$ cat config.mk
export PLATFORM = ihp-sg13g2
export DESIGN_NAME = serial_paralelo_idl_rx_flat
export DESIGN_NICKNAME = d
export VERILOG_FILES = /design/src/rtl/serial_paralelo_idl_rx_if.sv /design/src/rtl/serial_paralelo_idl_rx.sv /design/src/flat_wrapper.sv
export SDC_FILE = /design/constraint.sdc
export NUM_CORES = 1
export LEC_CHECK = 0
export ABC_AREA = 1
export BUFFER_PORTS_ARGS = -buffer_cell sg13g2_buf_2
export CORE_ASPECT_RATIO = 1.1
export CORE_UTILIZATION = 30
export DETAILED_ROUTE_END_ITERATION = 10
export PLACE_DENSITY = 0.54
export SYNTH_ARGS = -nofsm -noshare
export SYNTH_HDL_FRONTEND = slang
export SYNTH_SLANG_ARGS = --single-unit
$ cat constraint.sdc
create_clock -name clk_32f -period 2.9 [get_ports clk_32f]
set_input_delay 0.58 -clock clk_32f [delete_from_list [all_inputs] [get_ports clk_32f]]
set_output_delay 0.58 -clock clk_32f [all_outputs]
set_load 0.02 [all_outputs]
$ cat src/rtl/serial_paralelo_idl_rx_if.sv
// Bus bundle for the IDL link receiver: serial bit in, payload byte and link
// status out. The DUT side uses the master modport, a consumer uses slave.
// Optional macro: SP_RX_ERRCNT_EN adds the err_cnt status byte.
interface serial_paralelo_idl_rx_if;
  logic       data_in;
  logic [7:0] data_out;
  logic       valid_out;
  logic       active;
  logic       IDL;
`ifdef SP_RX_ERRCNT_EN
  logic [7:0] err_cnt;

  modport master (
    input  data_in,
    output data_out,
    output valid_out,
    output active,
    output IDL,
    output err_cnt
  );

  modport slave (
    output data_in,
    input  data_out,
    input  valid_out,
    input  active,
    input  IDL,
    input  err_cnt
  );
`else
  modport master (
    input  data_in,
    output data_out,
    output valid_out,
    output active,
    output IDL
  );

  modport slave (
    output data_in,
    input  data_out,
    input  valid_out,
    input  active,
    input  IDL
  );
`endif
endinterface

$ cat src/rtl/serial_paralelo_idl_rx.sv
// Receive end of the parallel-serial IDL link. Deserializes the MSB-first bit
// stream into bytes, locks byte alignment on a run of comma symbols, strips
// comma/idle fill and strobes payload bytes out with a one-cycle valid.
// Optional macro: SP_RX_ERRCNT_EN adds a saturating count of alignment aborts
// and link losses on bus.err_cnt.
//
// state      | meaning
// -----------+-------------------------------------------------------------
// ST_SEARCH  | sliding compare of every bit position against COMMA
// ST_ALIGNED | byte boundary fixed, counting consecutive commas to lock
// ST_ACTIVE  | link up: payload strobed, commas dropped, idles counted
module serial_paralelo_idl_rx #(
  parameter logic [7:0]  COMMA       = 8'hBC,
  parameter logic [7:0]  IDL_SYM     = 8'h7C,
  parameter int unsigned ALIGN_COUNT = 4,
  parameter int unsigned IDL_LOSS    = 4
) (
  input logic                      clk_32f,
  input logic                      reset,
  serial_paralelo_idl_rx_if.master bus
);

  localparam logic [1:0] ST_SEARCH  = 2'd0;
  localparam logic [1:0] ST_ALIGNED = 2'd1;
  localparam logic [1:0] ST_ACTIVE  = 2'd2;

  localparam logic [3:0] ALIGN_LIM = 4'(ALIGN_COUNT);
  localparam logic [3:0] IDL_LIM   = 4'(IDL_LOSS);

  logic [1:0] state;
  // Only the seven most recent bits are ever needed: the eighth is data_in.
  logic [6:0] sr;
  logic [2:0] bit_cnt;
  logic [3:0] bc_cnt;
  logic [3:0] idl_cnt;
  logic [7:0] data_q;
  logic       valid_q;
  logic       active_q;
  logic       idl_q;

  logic [7:0] cand;
  logic       at_boundary;
  logic       is_comma;
  logic       is_idle;
  logic [3:0] bc_next;
  logic [3:0] idl_next;
  logic       align_abort;
  logic       link_loss;

  assign cand        = {sr, bus.data_in};
  assign at_boundary = (bit_cnt == 3'd7);
  assign is_comma    = (cand == COMMA);
  assign is_idle     = (cand == IDL_SYM);

  // Counters stop at their maximum instead of wrapping.
  assign bc_next  = (bc_cnt  == 4'hF) ? bc_cnt  : bc_cnt  + 4'd1;
  assign idl_next = (idl_cnt == 4'hF) ? idl_cnt : idl_cnt + 4'd1;

  assign align_abort = (state == ST_ALIGNED) && at_boundary && !is_comma;
  assign link_loss   = (state == ST_ACTIVE) && at_boundary && !is_comma &&
                       is_idle && (idl_next >= IDL_LIM);

  // Shift register that supplies the candidate byte.
  always_ff @(posedge clk_32f) begin
    if (reset) begin
      sr <= 7'd0;
    end else begin
      sr <= {sr[5:0], bus.data_in};
    end
  end

  // Alignment / link FSM with payload extraction.
  always_ff @(posedge clk_32f) begin
    if (reset) begin
      state    <= ST_SEARCH;
      bit_cnt  <= 3'd0;
      bc_cnt   <= 4'd0;
      idl_cnt  <= 4'd0;
      data_q   <= 8'h00;
      valid_q  <= 1'b0;
      active_q <= 1'b0;
      idl_q    <= 1'b1;
    end else begin
      valid_q <= 1'b0;
      case (state)
        ST_SEARCH: begin
          bit_cnt <= 3'd0;
          if (is_comma) begin
            bc_cnt  <= 4'd1;
            idl_cnt <= 4'd0;
            if (ALIGN_LIM <= 4'd1) begin
              state    <= ST_ACTIVE;
              active_q <= 1'b1;
              idl_q    <= 1'b0;
            end else begin
              state <= ST_ALIGNED;
            end
          end
        end

        ST_ALIGNED: begin
          bit_cnt <= bit_cnt + 3'd1;
          if (at_boundary) begin
            if (is_comma) begin
              bc_cnt <= bc_next;
              if (bc_next >= ALIGN_LIM) begin
                state    <= ST_ACTIVE;
                active_q <= 1'b1;
                idl_q    <= 1'b0;
                idl_cnt  <= 4'd0;
              end
            end else begin
              // The rejected byte is not rescanned; sliding search restarts
              // with the next bit.
              state   <= ST_SEARCH;
              bc_cnt  <= 4'd0;
              bit_cnt <= 3'd0;
            end
          end
        end

        ST_ACTIVE: begin
          bit_cnt <= bit_cnt + 3'd1;
          if (at_boundary) begin
            if (is_comma) begin
              idl_cnt <= 4'd0;
            end else if (is_idle) begin
              idl_cnt <= idl_next;
              if (idl_next >= IDL_LIM) begin
                state    <= ST_SEARCH;
                active_q <= 1'b0;
                idl_q    <= 1'b1;
                bc_cnt   <= 4'd0;
                bit_cnt  <= 3'd0;
                idl_cnt  <= 4'd0;
              end
            end else begin
              data_q  <= cand;
              valid_q <= 1'b1;
              idl_cnt <= 4'd0;
            end
          end
        end

        default: begin
          state    <= ST_SEARCH;
          bit_cnt  <= 3'd0;
          bc_cnt   <= 4'd0;
          idl_cnt  <= 4'd0;
          active_q <= 1'b0;
          idl_q    <= 1'b1;
        end
      endcase
    end
  end

  assign bus.data_out  = data_q;
  assign bus.valid_out = valid_q;
  assign bus.active    = active_q;
  assign bus.IDL       = idl_q;

`ifdef SP_RX_ERRCNT_EN
  logic [7:0] err_cnt_q;

  // Saturating count of alignment aborts and link losses; one per edge at most.
  always_ff @(posedge clk_32f) begin
    if (reset) begin
      err_cnt_q <= 8'h00;
    end else if ((align_abort || link_loss) && (err_cnt_q != 8'hFF)) begin
      err_cnt_q <= err_cnt_q + 8'd1;
    end
  end

  assign bus.err_cnt = err_cnt_q;
`else
  logic unused_evt;
  assign unused_evt = align_abort ^ link_loss;
`endif

endmodule

$ cat src/flat_wrapper.sv
// flat-port wrapper written by rule: the top's interface ports become plain ports
module serial_paralelo_idl_rx_flat 
#(
  parameter logic [7:0]  COMMA       = 8'hBC,
  parameter logic [7:0]  IDL_SYM     = 8'h7C,
  parameter int unsigned ALIGN_COUNT = 4,
  parameter int unsigned IDL_LOSS    = 4
)
  (clk_32f, reset, bus_data_in, bus_data_out, bus_valid_out, bus_active, bus_IDL);
  serial_paralelo_idl_rx_if bus_i ();
  input logic clk_32f;
  input logic reset;
  input wire logic [$bits(bus_i.data_in)-1:0] bus_data_in;
  output wire logic [$bits(bus_i.data_out)-1:0] bus_data_out;
  output wire logic [$bits(bus_i.valid_out)-1:0] bus_valid_out;
  output wire logic [$bits(bus_i.active)-1:0] bus_active;
  output wire logic [$bits(bus_i.IDL)-1:0] bus_IDL;
  assign bus_i.data_in = bus_data_in;
  assign bus_data_out = bus_i.data_out;
  assign bus_valid_out = bus_i.valid_out;
  assign bus_active = bus_i.active;
  assign bus_IDL = bus_i.IDL;
  serial_paralelo_idl_rx #(.COMMA(COMMA), .IDL_SYM(IDL_SYM), .ALIGN_COUNT(ALIGN_COUNT), .IDL_LOSS(IDL_LOSS)) u_core (.clk_32f(clk_32f), .reset(reset), .bus(bus_i));
endmodule
* Word-level counts from Yosys, hierarchy flattened
Index checks and enable logic that the tools add are counted.
** Operators by class
- Add/subtract/negate cells :: 3
- Order comparisons :: 2
- Equality and inequality tests :: 16
- Multiplexer cells :: 52
- Bitwise operators :: 5
- Reductions and logical operators :: 7
** Operators by type and width (count)
- 2-to-1 mux 4 bit :: 17
- case mux 4 bit (3 select lines) :: 2
- 2-to-1 mux 3 bit :: 6
- 2-to-1 mux 2 bit :: 8
- 2-to-1 mux 1 bit :: 15
- inequality test 2 x 1 -> 1 bit (second input constant) :: 5
- adder 4 x 1 -> 4 bit (second input constant) :: 2
- == test 4 bit (second input constant) :: 2
- == test 8 x 7 -> 1 bit (second input constant) :: 1
- == test 8 bit (second input constant) :: 1
- >= comparator 4 x 3 -> 1 bit (second input constant) :: 2
- AND reduction 8 bit :: 1
- AND reduction 7 bit :: 1
- inequality test 2 bit (second input constant) :: 3
- case mux 1 bit (3 select lines) :: 2
- case mux 2 bit (3 select lines) :: 1
- case mux 3 bit (2 select lines) :: 1
- AND reduction 6 bit :: 1
- inverter 1 bit :: 5
- AND reduction 5 bit :: 1
- AND reduction 4 bit :: 1
- OR reduction 4 bit :: 1
- adder 3 x 1 -> 3 bit (second input constant) :: 1
- == test 3 bit (second input constant) :: 1
- other kinds (4) :: 4
** Word-level totals
- Flip-flop bits (word level) :: 31
- Input bits :: 3
- Logic and storage cells :: 94

* Longest topological paths before layout
Gate-level depths: netlist of run 1.
- Depth after elaboration :: 8
- Gate-level depth with buffers :: 10
- Mapped depth without buffers :: 10

* Least setup slack after synthesis of run 1
No wires, ideal clock.
- Kind :: in2reg
- From :: input port bus_data_in
- To :: register u_core.bc_cnt[3]
- Data arrival time :: 1.234 ns
- Data required time :: 2.779 ns
- Setup slack :: 1.545 ns
- Cell stages on the path :: 10
- Cells stage by stage :: inv_4 -> nand2_2 -> nor2_2 -> nand2_2 -> nand2_2 -> nand2_2 -> nor2_2 -> inv_2 -> o21ai_1 -> nor2_1
** On the way
- Word-level cells in the longest chain between the ends :: 4
- Elaborated cells on any way between the ends :: 9
- Those cells by class :: eq/ne: 5; mux: 3; reduce/logical: 1
** Ends and longest elaborated chain
- start: declaration :: line flat_wrapper.sv:13 : input wire logic [$bits(bus_i.data_in)-1:0] bus_data_in;
- == test 8 bit :: line serial_paralelo_idl_rx.sv:52 : assign is_comma = (cand == COMMA);
- 2-to-1 mux 4 bit :: line serial_paralelo_idl_rx.sv:104 : if (is_comma) begin
- 2-to-1 mux 4 bit :: line serial_paralelo_idl_rx.sv:103 : if (at_boundary) begin
- case mux 4 bit (3 select lines) :: line serial_paralelo_idl_rx.sv:85 : case (state)
- end signal: assignment :: line serial_paralelo_idl_rx.sv:105 : bc_cnt <= bc_next;
- end: declaration :: line serial_paralelo_idl_rx.sv:34 : logic [3:0] bc_cnt;
Several ways; a longest one is shown, not always the timed one. The select of a mux whose other input is x is not followed.
A chain may end at the register's enable or synchronous reset.

* Worst setup path after layout of run 1
- From :: input port bus_data_in
- To :: register u_core.data_q[0] (netlist: u_core.bus.data_out[0])
** On the way
- Word-level cells in the longest chain between the ends :: 3
- Elaborated cells on any way between the ends :: 5
- Those cells by class :: eq/ne: 2; bitwise: 2; reduce/logical: 1
** Ends and longest elaborated chain
- == test 8 bit / == test 8 x 7 -> 1 bit (equally long branches) :: line serial_paralelo_idl_rx.sv:52, serial_paralelo_idl_rx.sv:53
- inverter 1 bit (no source line)
- AND reduction 4 bit (no source line)
- end signal: assignment :: line serial_paralelo_idl_rx.sv:138 : data_q <= cand;
- end: declaration :: line serial_paralelo_idl_rx.sv:36 : logic [7:0] data_q;
Several ways; a longest one is shown, not always the timed one.

==> results of run 1 <==
## sequential cells by signal (all words and copies together) (netlist names)
name / cells
u_core.idl_cnt: 2
u_core.bit_cnt: 3
u_core.bus.active: 1
u_core.bus.IDL: 1
u_core.bus.valid_out: 1
u_core.bus.data_out: 8
u_core.bc_cnt: 4
u_core.state: 2
u_core.sr: 7
## area by class of cell
type | count | area share, %
Multi-Input combinational cell | 115 | 32.5
Timing Repair Buffer | 18 | 5.01
Tie cell | 29 | 6.84
Inverter | 23 | 4.72
Clock buffer | 9 | 4.25
Clock inverter | 3 | 0.531
Sequential cell | 29 | 46.2
## cells in the final DEF, fill, tap and decap left out, drive strengths merged
| master | Yosys | layout |
|---|---|---|
| and2 | 1 | 1 |
| o21ai | 11 | 11 |
| nand3 | 8 | 8 |
| tiehi | 1 | 29 |
| nand2 | 35 | 35 |
| nor2 | 26 | 26 |
| nor3 | 3 | 3 |
| nor2b | 8 | 8 |
| xnor2 | 1 | 1 |
| nand2b | 2 | 2 |
| and3 | 1 | 1 |
| nand4 | 1 | 1 |
| a21oi | 17 | 17 |
| dfrbpq | 29 | 29 |
| nand3b | 1 | 1 |
| buf | 4 | 27 |
| inv | 23 | 26 |
## report_power, final
part / internal, mW / switching, mW
sequential: 0.608 / 0.0232
combinational: 0.100 / 0.179
clock: 0.116 / 0.0959
total: 0.825 / 0.298
## cell families (layout without fill, tap and decap cells)
logic type / count (synthesis) / after routing / share of synthesized area [%]
AND/OR/NAND/NOR: 86 / 86 / 27.7
flip-flops: 29 / 29 / 54.2
AO/OA/AOI/OAI: 28 / 28 / 9.90
buffers and inverters: 27 / 53 / 7.34
other: 1 / 29 / 0.277
XOR/XNOR: 1 / 1 / 0.554
## routing by layer
layer	track usage (%)	share of wire, %
Metal5	0	0
Metal4	0	0.84
Metal3	6.32	47
Metal2	8.93	52
## worst paths after layout
check	to	cells after the start
worst max register to register	u_core.bus.data_out[0]$_SDFFE_PP0P_	7
worst max-delay path	u_core.bus.data_out[0]$_SDFFE_PP0P_	10
worst min-delay path	u_core.bit_cnt[0]$_SDFF_PP0_	1
worst min register to register	u_core.bit_cnt[0]$_SDFF_PP0_	1
## critical path, stage by stage
cell and delay, ps:
buf_2 70, inv_4 30, nand2_2 30, nor2_2 50, nand2_2 70, nand4_1 270
buf_1 170, buf_1 150, o21ai_1 110, a21oi_1 50
==> run_results.csv, run 1 <==
group,metric,value,unit
clock_tree,cts.sinks,29,
routing,wl_metal4,32,um
timing,setup_slack,1420,ps
clock_tree,clk-insertion-delay-late,220,ps
routing,via_count,1103,
timing,max_freq,0.675,GHz
die,die_x,124,um
die,ioPinCount,14,
worst_setup_path,rrSetupSlack,1560,ps
global_routing,grt_pass1_vias,1160,
timing,slew_headroom,88.8,%
layout,nets,228,
yosys,ys_seq_area_share,54.2,%
die,fp.dieH,133,um
die,die-area,16500,sq um
status,status,"completed",
die,initial_utilization,31.2,%
worst_setup_path,worstPathMaxFanout,8,
yosys,syn-cell-area,2620,sq um
timing,final.setup.tns,0,ps
layout,fillCellCount,569,
timing,maxSlewViolCount,0,
pwr,p_leak,335,nW
placement,dpl.cell_count,214,
layout,instances_no_fill,226,
routing,drtIter0Drc,10,
routing,wl_metal3,1.78,mm
worst_setup_path,arrival,1580,ps
timing,fin_skew,1.87,ps
timing,fin_crit,1480,ps
yosys,ys.flop_type,"dfrbpq_1",
timing,tightest_slew,281,ps
clock_tree,clk_pin_slew,40,ps
global_routing,grt_max_degree,9,
worst_setup_path,critPathLaunchType,"primary input",
placement,dpl-instance-area,2930,sq um
pwr,powerDensity,365,nW/um^2
yosys,yosys_warnings,1,
placement,dp_hpwl,2.93,mm
layout,synthToLayoutAreaGrowth,17.5,%
yosys,synth_area_leaders,"dfrbpq_1, nand2_1, nor2_1, a21oi_1, nand2_2",
clock_tree,cts_max_path_buffers,2,
die,tap_cells,0,
timing,finalSetupViolations,0,
routing,dr.pass1.iters,4,
layout,diodes,0,
worst_setup_path,worstPathRequired,3000,ps
clock_tree,post_cts_resized,0,
clock_tree,root_buffer,"buf_4",
layout,multiInputGateArea,1000,sq um
routing,vias_per_cell,4.88,
pwr,finalPower,1.12,mW
layout,final_util,36.7,%
yosys,yosys.area.top_type,"dfrbpq_1",
routing,drtAntennaViolNets,0,
global_routing,grt_overflow_total,0,
layout,design_area,3080,sq um
layout,regArea,1420,sq um
yosys,avgSynthCellArea,15.2,sq um
timing,final_hold_viol_count,0,
clock_tree,hold_buffers,0,
timing,rsz0062_at_grt,"false",
clock_tree,cts_setup_buffers,0,
yosys,syn_inst,172,
die,design.core.area,8390,sq um
placement,io_buffers,13,
yosys,synthTopCellsByCount,"dfrbpq_1, nand2_1, nor2_1",
placement,place_congestion,0.451,
worst_setup_path,r2r_start,"u_core.bit_cnt[0]$_SDFF_PP0_",
layout,drive_gt1_share,18.1,%
hold_path,hold_start,"u_core.bit_cnt[0]$_SDFF_PP0_",
die,row_count,25,
routing,wl_per_cell,16.9,um
hold_path,holdCritPathClass,"reg2reg",
clock_tree,htreeDepth,3,
yosys,synth-seq-cells,29,
worst_setup_path,critical_path_class,"in2reg",
worst_setup_path,endpoint_kind,"register",
global_routing,track_usage,3.73,%
placement,post-place-ws,1200,ps
yosys,synth_cell_types,24,
routing,drc,0,
global_routing,grt_antenna_before_repair,0,
timing,hold_slack,285,ps
clock_tree,cts_tree,"done",
flow_run,drv_cap,0,
pwr,vdd_drop_max,2.75,mV
routing,wl_metal2,2.00,mm
routing,drt_wl_total,3.82,mm
clock_tree,cts_made_buffers,9,
yosys,netlist.area_leader.share,54.2,%
global_routing,grt_pass1_wl,6.43,mm
timing,period_share,51.1,%
timing,fanout_violations,0,
worst_setup_path,startpoint,"bus_data_in",
yosys,yosysMostFrequentCell,"dfrbpq_1",
Power figures use the tool's default switching activity.
==> inputs of run 2 (changes only) <==
--- a/config.mk
+++ b/config.mk
@@ -5,7 +5,7 @@
 export SDC_FILE = /design/constraint.sdc
 export NUM_CORES = 1
 export LEC_CHECK = 0
-export ABC_AREA = 1
+export ABC_AREA = 0
 export BUFFER_PORTS_ARGS = -buffer_cell sg13g2_buf_2
 export CORE_ASPECT_RATIO = 1.1
 export CORE_UTILIZATION = 30
==> constraint.sdc (replaced) <==
create_clock -name clk_32f -period 1.42 [get_ports clk_32f]
set_input_delay 0.284 -clock clk_32f [delete_from_list [all_inputs] [get_ports clk_32f]]
set_output_delay 0.284 -clock clk_32f [all_outputs]
set_load 0.02 [all_outputs]
==> run 2 against run 1 <==
Net effect: cell area rose by 3.7%; wire length rose by 15%; die area rose by 2.6%; sequential power rose by 76%; first-iteration DRC count rose to 5.3 times the previous value; combinational power fell by 90%; synthesized cell count fell by 7.6%; global-route usage rose by 0.25 points; clock power rose by 110%; core utilization fell by 0.68 points; critical path type is now reg2reg; largest cell class unchanged.
==> run_results.csv, run 2 <==
group,metric,value,unit
hold_path,holdPathStages,2,
timing,final_hold_viol_count,0,
yosys,yosys.area.top_type,"dfrbpq_1",
routing,drtAntennaViolNets,0,
pwr,powerDensity,494,nW/um^2
die,die_x,126,um
yosys,synth-seq-cells,29,
die,tap_cells,0,
timing,final.setup.tns,0,ps
clock_tree,cts_setup_buffers,0,
timing,rsz0062_at_grt,"false",
yosys,yosysMostFrequentCell,"dfrbpq_1",
worst_setup_path,critPathLaunchType,"register",
layout,synthToLayoutAreaGrowth,17.6,%
timing,finalSetupViolations,0,
status,status,"completed",
hold_path,holdCritPathClass,"in2reg",
yosys,ys.flop_type,"dfrbpq_1",
global_routing,grt_overflow_total,0,
die,ioPinCount,14,
placement,dp_hpwl,3.38,mm
global_routing,grt_max_degree,9,
layout,nets,219,
placement,post-place-ws,116,ps
yosys,yosys_warnings,1,
global_routing,grt_antenna_before_repair,0,
hold_path,hold_start,"bus_data_in",
layout,layout_common_cells,"dfrbpq_1, tiehi, nand2_1",
pwr,vdd_drop_max,4.73,mV
yosys,synth.area.mux_share,1.34,%
timing,fin_skew,4.90,ps
routing,drt_wl_total,4.37,mm
clock_tree,htreeDepth,3,
global_routing,grt_util_metal4,0,%
worst_setup_path,arrival,1250,ps
yosys,avgSynthCellArea,17.1,sq um
timing,fin_crit,1140,ps
yosys,netlist.area_leader.share,52.3,%
clock_tree,cts_tree,"done",
global_routing,grt_use_metal2,10.6,%
clock_tree,cts_max_path_buffers,2,
timing,fanout_violations,0,
clock_tree,cts.sinks,29,
routing,wl_per_cell,20.1,um
timing,max_freq,0.879,GHz
timing,setup_slack,283,ps
layout,design_area,3190,sq um
routing,drc,0,
timing,maxSlewViolCount,0,
layout,instances_no_fill,217,
placement,dpl-instance-area,3040,sq um
flow_run,drv_cap,0,
timing,period_share,80.1,%
yosys,ys_seq_area_share,52.3,%
routing,via_count,1204,
yosys,synth_area_leaders,"dfrbpq_1, nand2b_1, nand2_1, a21oi_1, nor2b_1",
yosys,syn_inst,159,
die,row_count,26,
worst_setup_path,worstPathMaxFanout,8,
hold_path,min_to,"u_core.sr[0]$_SDFF_PP0_",
layout,diodes,0,
layout,largest_reg_flops,8,
die,die-area,16900,sq um
clock_tree,post_cts_resized,0,
clock_tree,hold_buffers,0,
die,initial_utilization,30.6,%
clock_tree,root_buffer,"buf_4",
routing,vias_per_cell,5.55,
timing,slew_headroom,90.9,%
worst_setup_path,worstPathRequired,1530,ps
yosys,synth-compound-area-share,10.4,%
global_routing,track_usage,3.98,%
worst_setup_path,r2r_start,"u_core.sr[3]$_SDFF_PP0_",
clock_tree,cts_made_buffers,9,
placement,dpl.cell_count,205,
global_routing,grt_use_metal3,5.98,%
clock_tree,clk-insertion-delay-late,220,ps
placement,place_congestion,0.468,
global_routing,grt_pass1_wl,7.04,mm
yosys,synth_cell_types,32,
worst_setup_path,critical_path_class,"reg2reg",
routing,dr.pass1.iters,4,
worst_setup_path,endpoint_kind,"register",
yosys,synthXorXnorAreaFrac,1.60,%
worst_setup_path,r2r-end,"u_core.state[1]$_SDFFE_PP0P_",
worst_setup_path,rrSetupSlack,280,ps
layout,drive_gt1_share,14.3,%
yosys,syn-cell-area,2710,sq um
timing,tightest_slew,228,ps
pwr,p_leak,362,nW
placement,io_buffers,13,
yosys,synthTopCellsByCount,"dfrbpq_1, nand2_1, nand2b_1",
worst_setup_path,r2r_cells,5,
die,design.core.area,8870,sq um
routing,drtIter0Drc,53,
die,fp.dieH,135,um
clock_tree,clk_pin_slew,40,ps
yosys,yosys.area_share.simple,30.1,%
timing,hold_slack,231,ps
global_routing,grt_pass1_vias,1206,
global_routing,grt.busiest_layer,"Metal2",
yosys,synth_comb_area_leader,"simple AND/OR/NAND/NOR gates",
[run 2: cell count changes in the layout (fill, tap and decap cells not counted), moves of 4 or more]
cell | before | now
and2_1 | 1 | 7
buf_1 | 5 | 11
inv_1 | 21 | 8
nand2_1 | 24 | 18
nand2_2 | 11 | 1
nand2b_1 | 2 | 15
nor2_1 | 24 | 6
nor4_1 | 0 | 4
o21ai_1 | 11 | 7
[run 2: layout make-up]
cell class	count	area, sq um
fill	579	5680
sequential	29	1420
multi-input combinational	117	1180
tie	29	210
timing repair buffer	25	207
clock buffer	9	131
inverter	5	27.2
clock inverter	3	16.3
[run 2: worst max-delay path by stage]
stage	start	to	depth (start not counted)
6_report	u_core.sr[3]$_SDFF_PP0_	u_core.state[1]$_SDFFE_PP0P_	5
5_1_grt	u_core.sr[3]$_SDFF_PP0_	u_core.bus.data_out[4]$_SDFFE_PP0P_	6
4_1_cts	u_core.sr[0]$_SDFF_PP0_	u_core.bus.data_out[4]$_SDFFE_PP0P_	6
3_5_place_dp	bus_data_in	u_core.bus.data_out[4]$_SDFFE_PP0P_	7
3_3_place_gp	bus_data_in	u_core.state[1]$_SDFFE_PP0P_	6
2_1_floorplan	bus_data_in	u_core.state[1]$_SDFFE_PP0P_	6
[run 2: report_power, final]
part	internal (mW)	total, mW	switching (mW)
clock	0.237	0.443	0.205
combinational	0.00810	0.0275	0.0194
sequential	1.10	1.11	0.00206
[run 2: through the flow]
stage / utilization (%) / power (mW)
5_1_grt: 36.0 / 1.63
3_3_place_gp: 34.3 / 1.15
3_5_place_dp: 34.3 / 1.15
6_report: 36.0 / 1.58
4_1_cts: 36.0 / 1.59
2_1_floorplan: - / 1.14
[run 2: worst max-delay path, stage by stage (launching register included)]
cell	delay, ps
dfrbpq_1	210
nand2_2	100
or4_1	340
nor3_2	170
and2_1	130
mux2_1	80
[run 2: layer usage]
layer / share of wire, % / vias up / wire length [um]
Metal2: 56 / 529 / 2430
Metal4: 2.1 / 0 / 91
Metal1: - / 655 / -
Metal5: 0 / - / 0
Metal3: 42 / 20 / 1850
[run 2: cell families after synthesis]
logic type / count (synthesis)
XOR/XNOR: 3
AND/OR/NAND/NOR: 84
AO/OA/AOI/OAI: 28
buffers and inverters: 12
other: 1
multiplexers: 2
flip-flops: 29
==> inputs of run 3 (changes only) <==
--- a/config.mk
+++ b/config.mk
@@ -10,7 +10,7 @@
 export CORE_ASPECT_RATIO = 1.1
 export CORE_UTILIZATION = 30
 export DETAILED_ROUTE_END_ITERATION = 10
-export PLACE_DENSITY = 0.54
+export PLACE_DENSITY = 0.55
 export SYNTH_ARGS = -nofsm -noshare
 export SYNTH_HDL_FRONTEND = slang
 export SYNTH_SLANG_ARGS = --single-unit
==> constraint.sdc (replaced) <==
create_clock -name clk_32f -period 1 [get_ports clk_32f]
set_input_delay 0.2 -clock clk_32f [delete_from_list [all_inputs] [get_ports clk_32f]]
set_output_delay 0.2 -clock clk_32f [all_outputs]
set_load 0.02 [all_outputs]
==> run 3 against run 2 <==
Net effect: the flow now finishes with violations (negative setup slack); critical path type unchanged; clock skew up 2.0 ps; worst hold slack got worse by 26 ps; clock power grew 56%; cell area rose by 14%; critical endpoint is now u_core.bc_cnt[0]$_SDFFE_PP0P_.
==> run_results.csv, run 3 (synthesized netlist as in run 2, its figures left out) <==
group,metric,value,unit
clock_tree,htreeDepth,3,
placement,dpl.cell_count,231,
timing,rsz0062_at_grt,"true",
timing,period_share,106,%
layout,layout_common_cells,"buf_1, tiehi, dfrbpq_1",
pwr,powerDensity,635,nW/um^2
routing,drtIter0Drc,40,
worst_setup_path,endpoint_kind,"register",
routing,via_count,1309,
die,fp.dieH,135,um
layout,diodes,0,
routing,vias_per_cell,5.13,
die,ioPinCount,14,
global_routing,grt_max_degree,9,
clock_tree,clk-insertion-delay-late,220,ps
layout,nets,253,
die,design.core.area,8870,sq um
layout,synthToLayoutAreaGrowth,34.1,%
routing,drt_wl_total,4.76,mm
worst_setup_path,worstPathRequired,1110,ps
clock_tree,cts_made_buffers,9,
timing,max_freq,0.945,GHz
global_routing,grt_pass1_wl,7.91,mm
routing,dr.pass1.iters,4,
die,tap_cells,0,
placement,post-place-ws,-160,ps
worst_setup_path,r2r_cells,6,
placement,dpl-instance-area,3280,sq um
timing,fin_crit,1060,ps
clock_tree,cts.sinks,29,
clock_tree,cts_tree,"done",
placement,dp_hpwl,3.46,mm
global_routing,grt_antenna_before_repair,0,
clock_tree,root_buffer,"buf_4",
worst_setup_path,critPathLaunchType,"register",
routing,wl_per_cell,18.7,um
timing,fanout_violations,0,
clock_tree,cts_max_path_buffers,2,
worst_setup_path,worstPathMaxFanout,4,
pwr,p_leak,336,nW
layout,instances_no_fill,255,
worst_setup_path,arrival,1160,ps
routing,drc,0,
die,initial_utilization,30.6,%
timing,slew_headroom,91.9,%
worst_setup_path,critical_path_class,"reg2reg",
timing,maxSlewViolCount,0,
timing,final_hold_viol_count,0,
status,violations,"negative setup slack",
timing,tightest_slew,204,ps
global_routing,grt_overflow_total,0,
timing,fin_skew,6.93,ps
die,die-area,16900,sq um
layout,fillCellCount,592,
hold_path,holdPathStages,3,
pwr,finalPower,2.31,mW
pwr,vdd_drop_max,4.56,mV
clock_tree,clk_pin_slew,40,ps
global_routing,track_usage,4.35,%
placement,io_buffers,13,
status,status,"finished with violations",
timing,hold_slack,205,ps
layout,design_area,3640,sq um
die,die_x,126,um
hold_path,holdCritPathClass,"in2reg",
timing,final.setup.tns,-454,ps
die,row_count,26,
placement,place_congestion,0.467,
global_routing,grt_pass1_vias,1364,
clock_tree,hold_buffers,0,
layout,largest_reg_flops,8,
timing,setup_slack,-58.0,ps
layout,final_util,41.0,%
flow_run,drv_cap,0,
layout,final_common_cell,"buf_1",
layout,drive_gt1_share,23.1,%
timing,finalSetupViolations,14,
routing,drtAntennaViolNets,0,
[run 3: changes by cell type in the layout (fill, tap and decap cells not counted)]
cell	previous run	this run
buf_1	11	41
nand2_2	1	4
nor4_1	4	2
dfrbpq_2	0	8
nor4_2	2	4
a21oi_2	1	7
dfrbpq_1	29	21
nand2b_1	15	14
buf_2	14	17
a21oi_1	13	7
nand2_1	18	15
buf_8	0	5
nand2b_2	2	3
[run 3: worst max-delay path, stage by stage, from the launching register on]
cell and delay (ps):
dfrbpq_2 190, nand2b_1 100, buf_1 90, nor4_2 150
a22oi_1 150, a221oi_1 170, nand2b_1 100
[run 3: timing repair]
action,CTS,global route
pin swaps,16,20
setup buffers,4,4
gates resized for setup,5,16
endpoints found under the setup margin,17,21
[run 3: where the power goes]
part	switching (mW)	total, mW	internal (mW)
clock	0.310	0.692	0.382
combinational	0.0326	0.0481	0.0154
sequential	0.00187	1.57	1.57
total	0.344	2.31	1.97
[run 3: worst paths after layout]
check                                               startpoint                             end  slack [ps]
worst max-delay path                   u_core.sr[5]$_SDFF_PP0_   u_core.bc_cnt[0]$_SDFFE_PP0P_         -60
worst min register to register  u_core.bus.active$_SDFFE_PP0P_  u_core.bus.active$_SDFFE_PP0P_         300
worst max register to register         u_core.sr[5]$_SDFF_PP0_   u_core.bc_cnt[0]$_SDFFE_PP0P_         -60
worst min-delay path                               bus_data_in         u_core.sr[0]$_SDFF_PP0_         210
[run 3: area by class of cell]
cell class                 instances  area, sq um  area share, %
multi-input combinational        117         1250           34.3
tie                               29          210           5.78
timing repair buffer              59          541           14.9
clock buffer                      13          160           4.39
inverter                           5         27.2          0.748
clock inverter                     3         16.3          0.449
sequential                        29         1440           39.4
[run 3: per-layer routing]
metal   wire length [um]  track usage (%)
Metal2              2720             11.8
Metal4                70            0.115
Metal3              1970             6.29
Metal5                 0                0
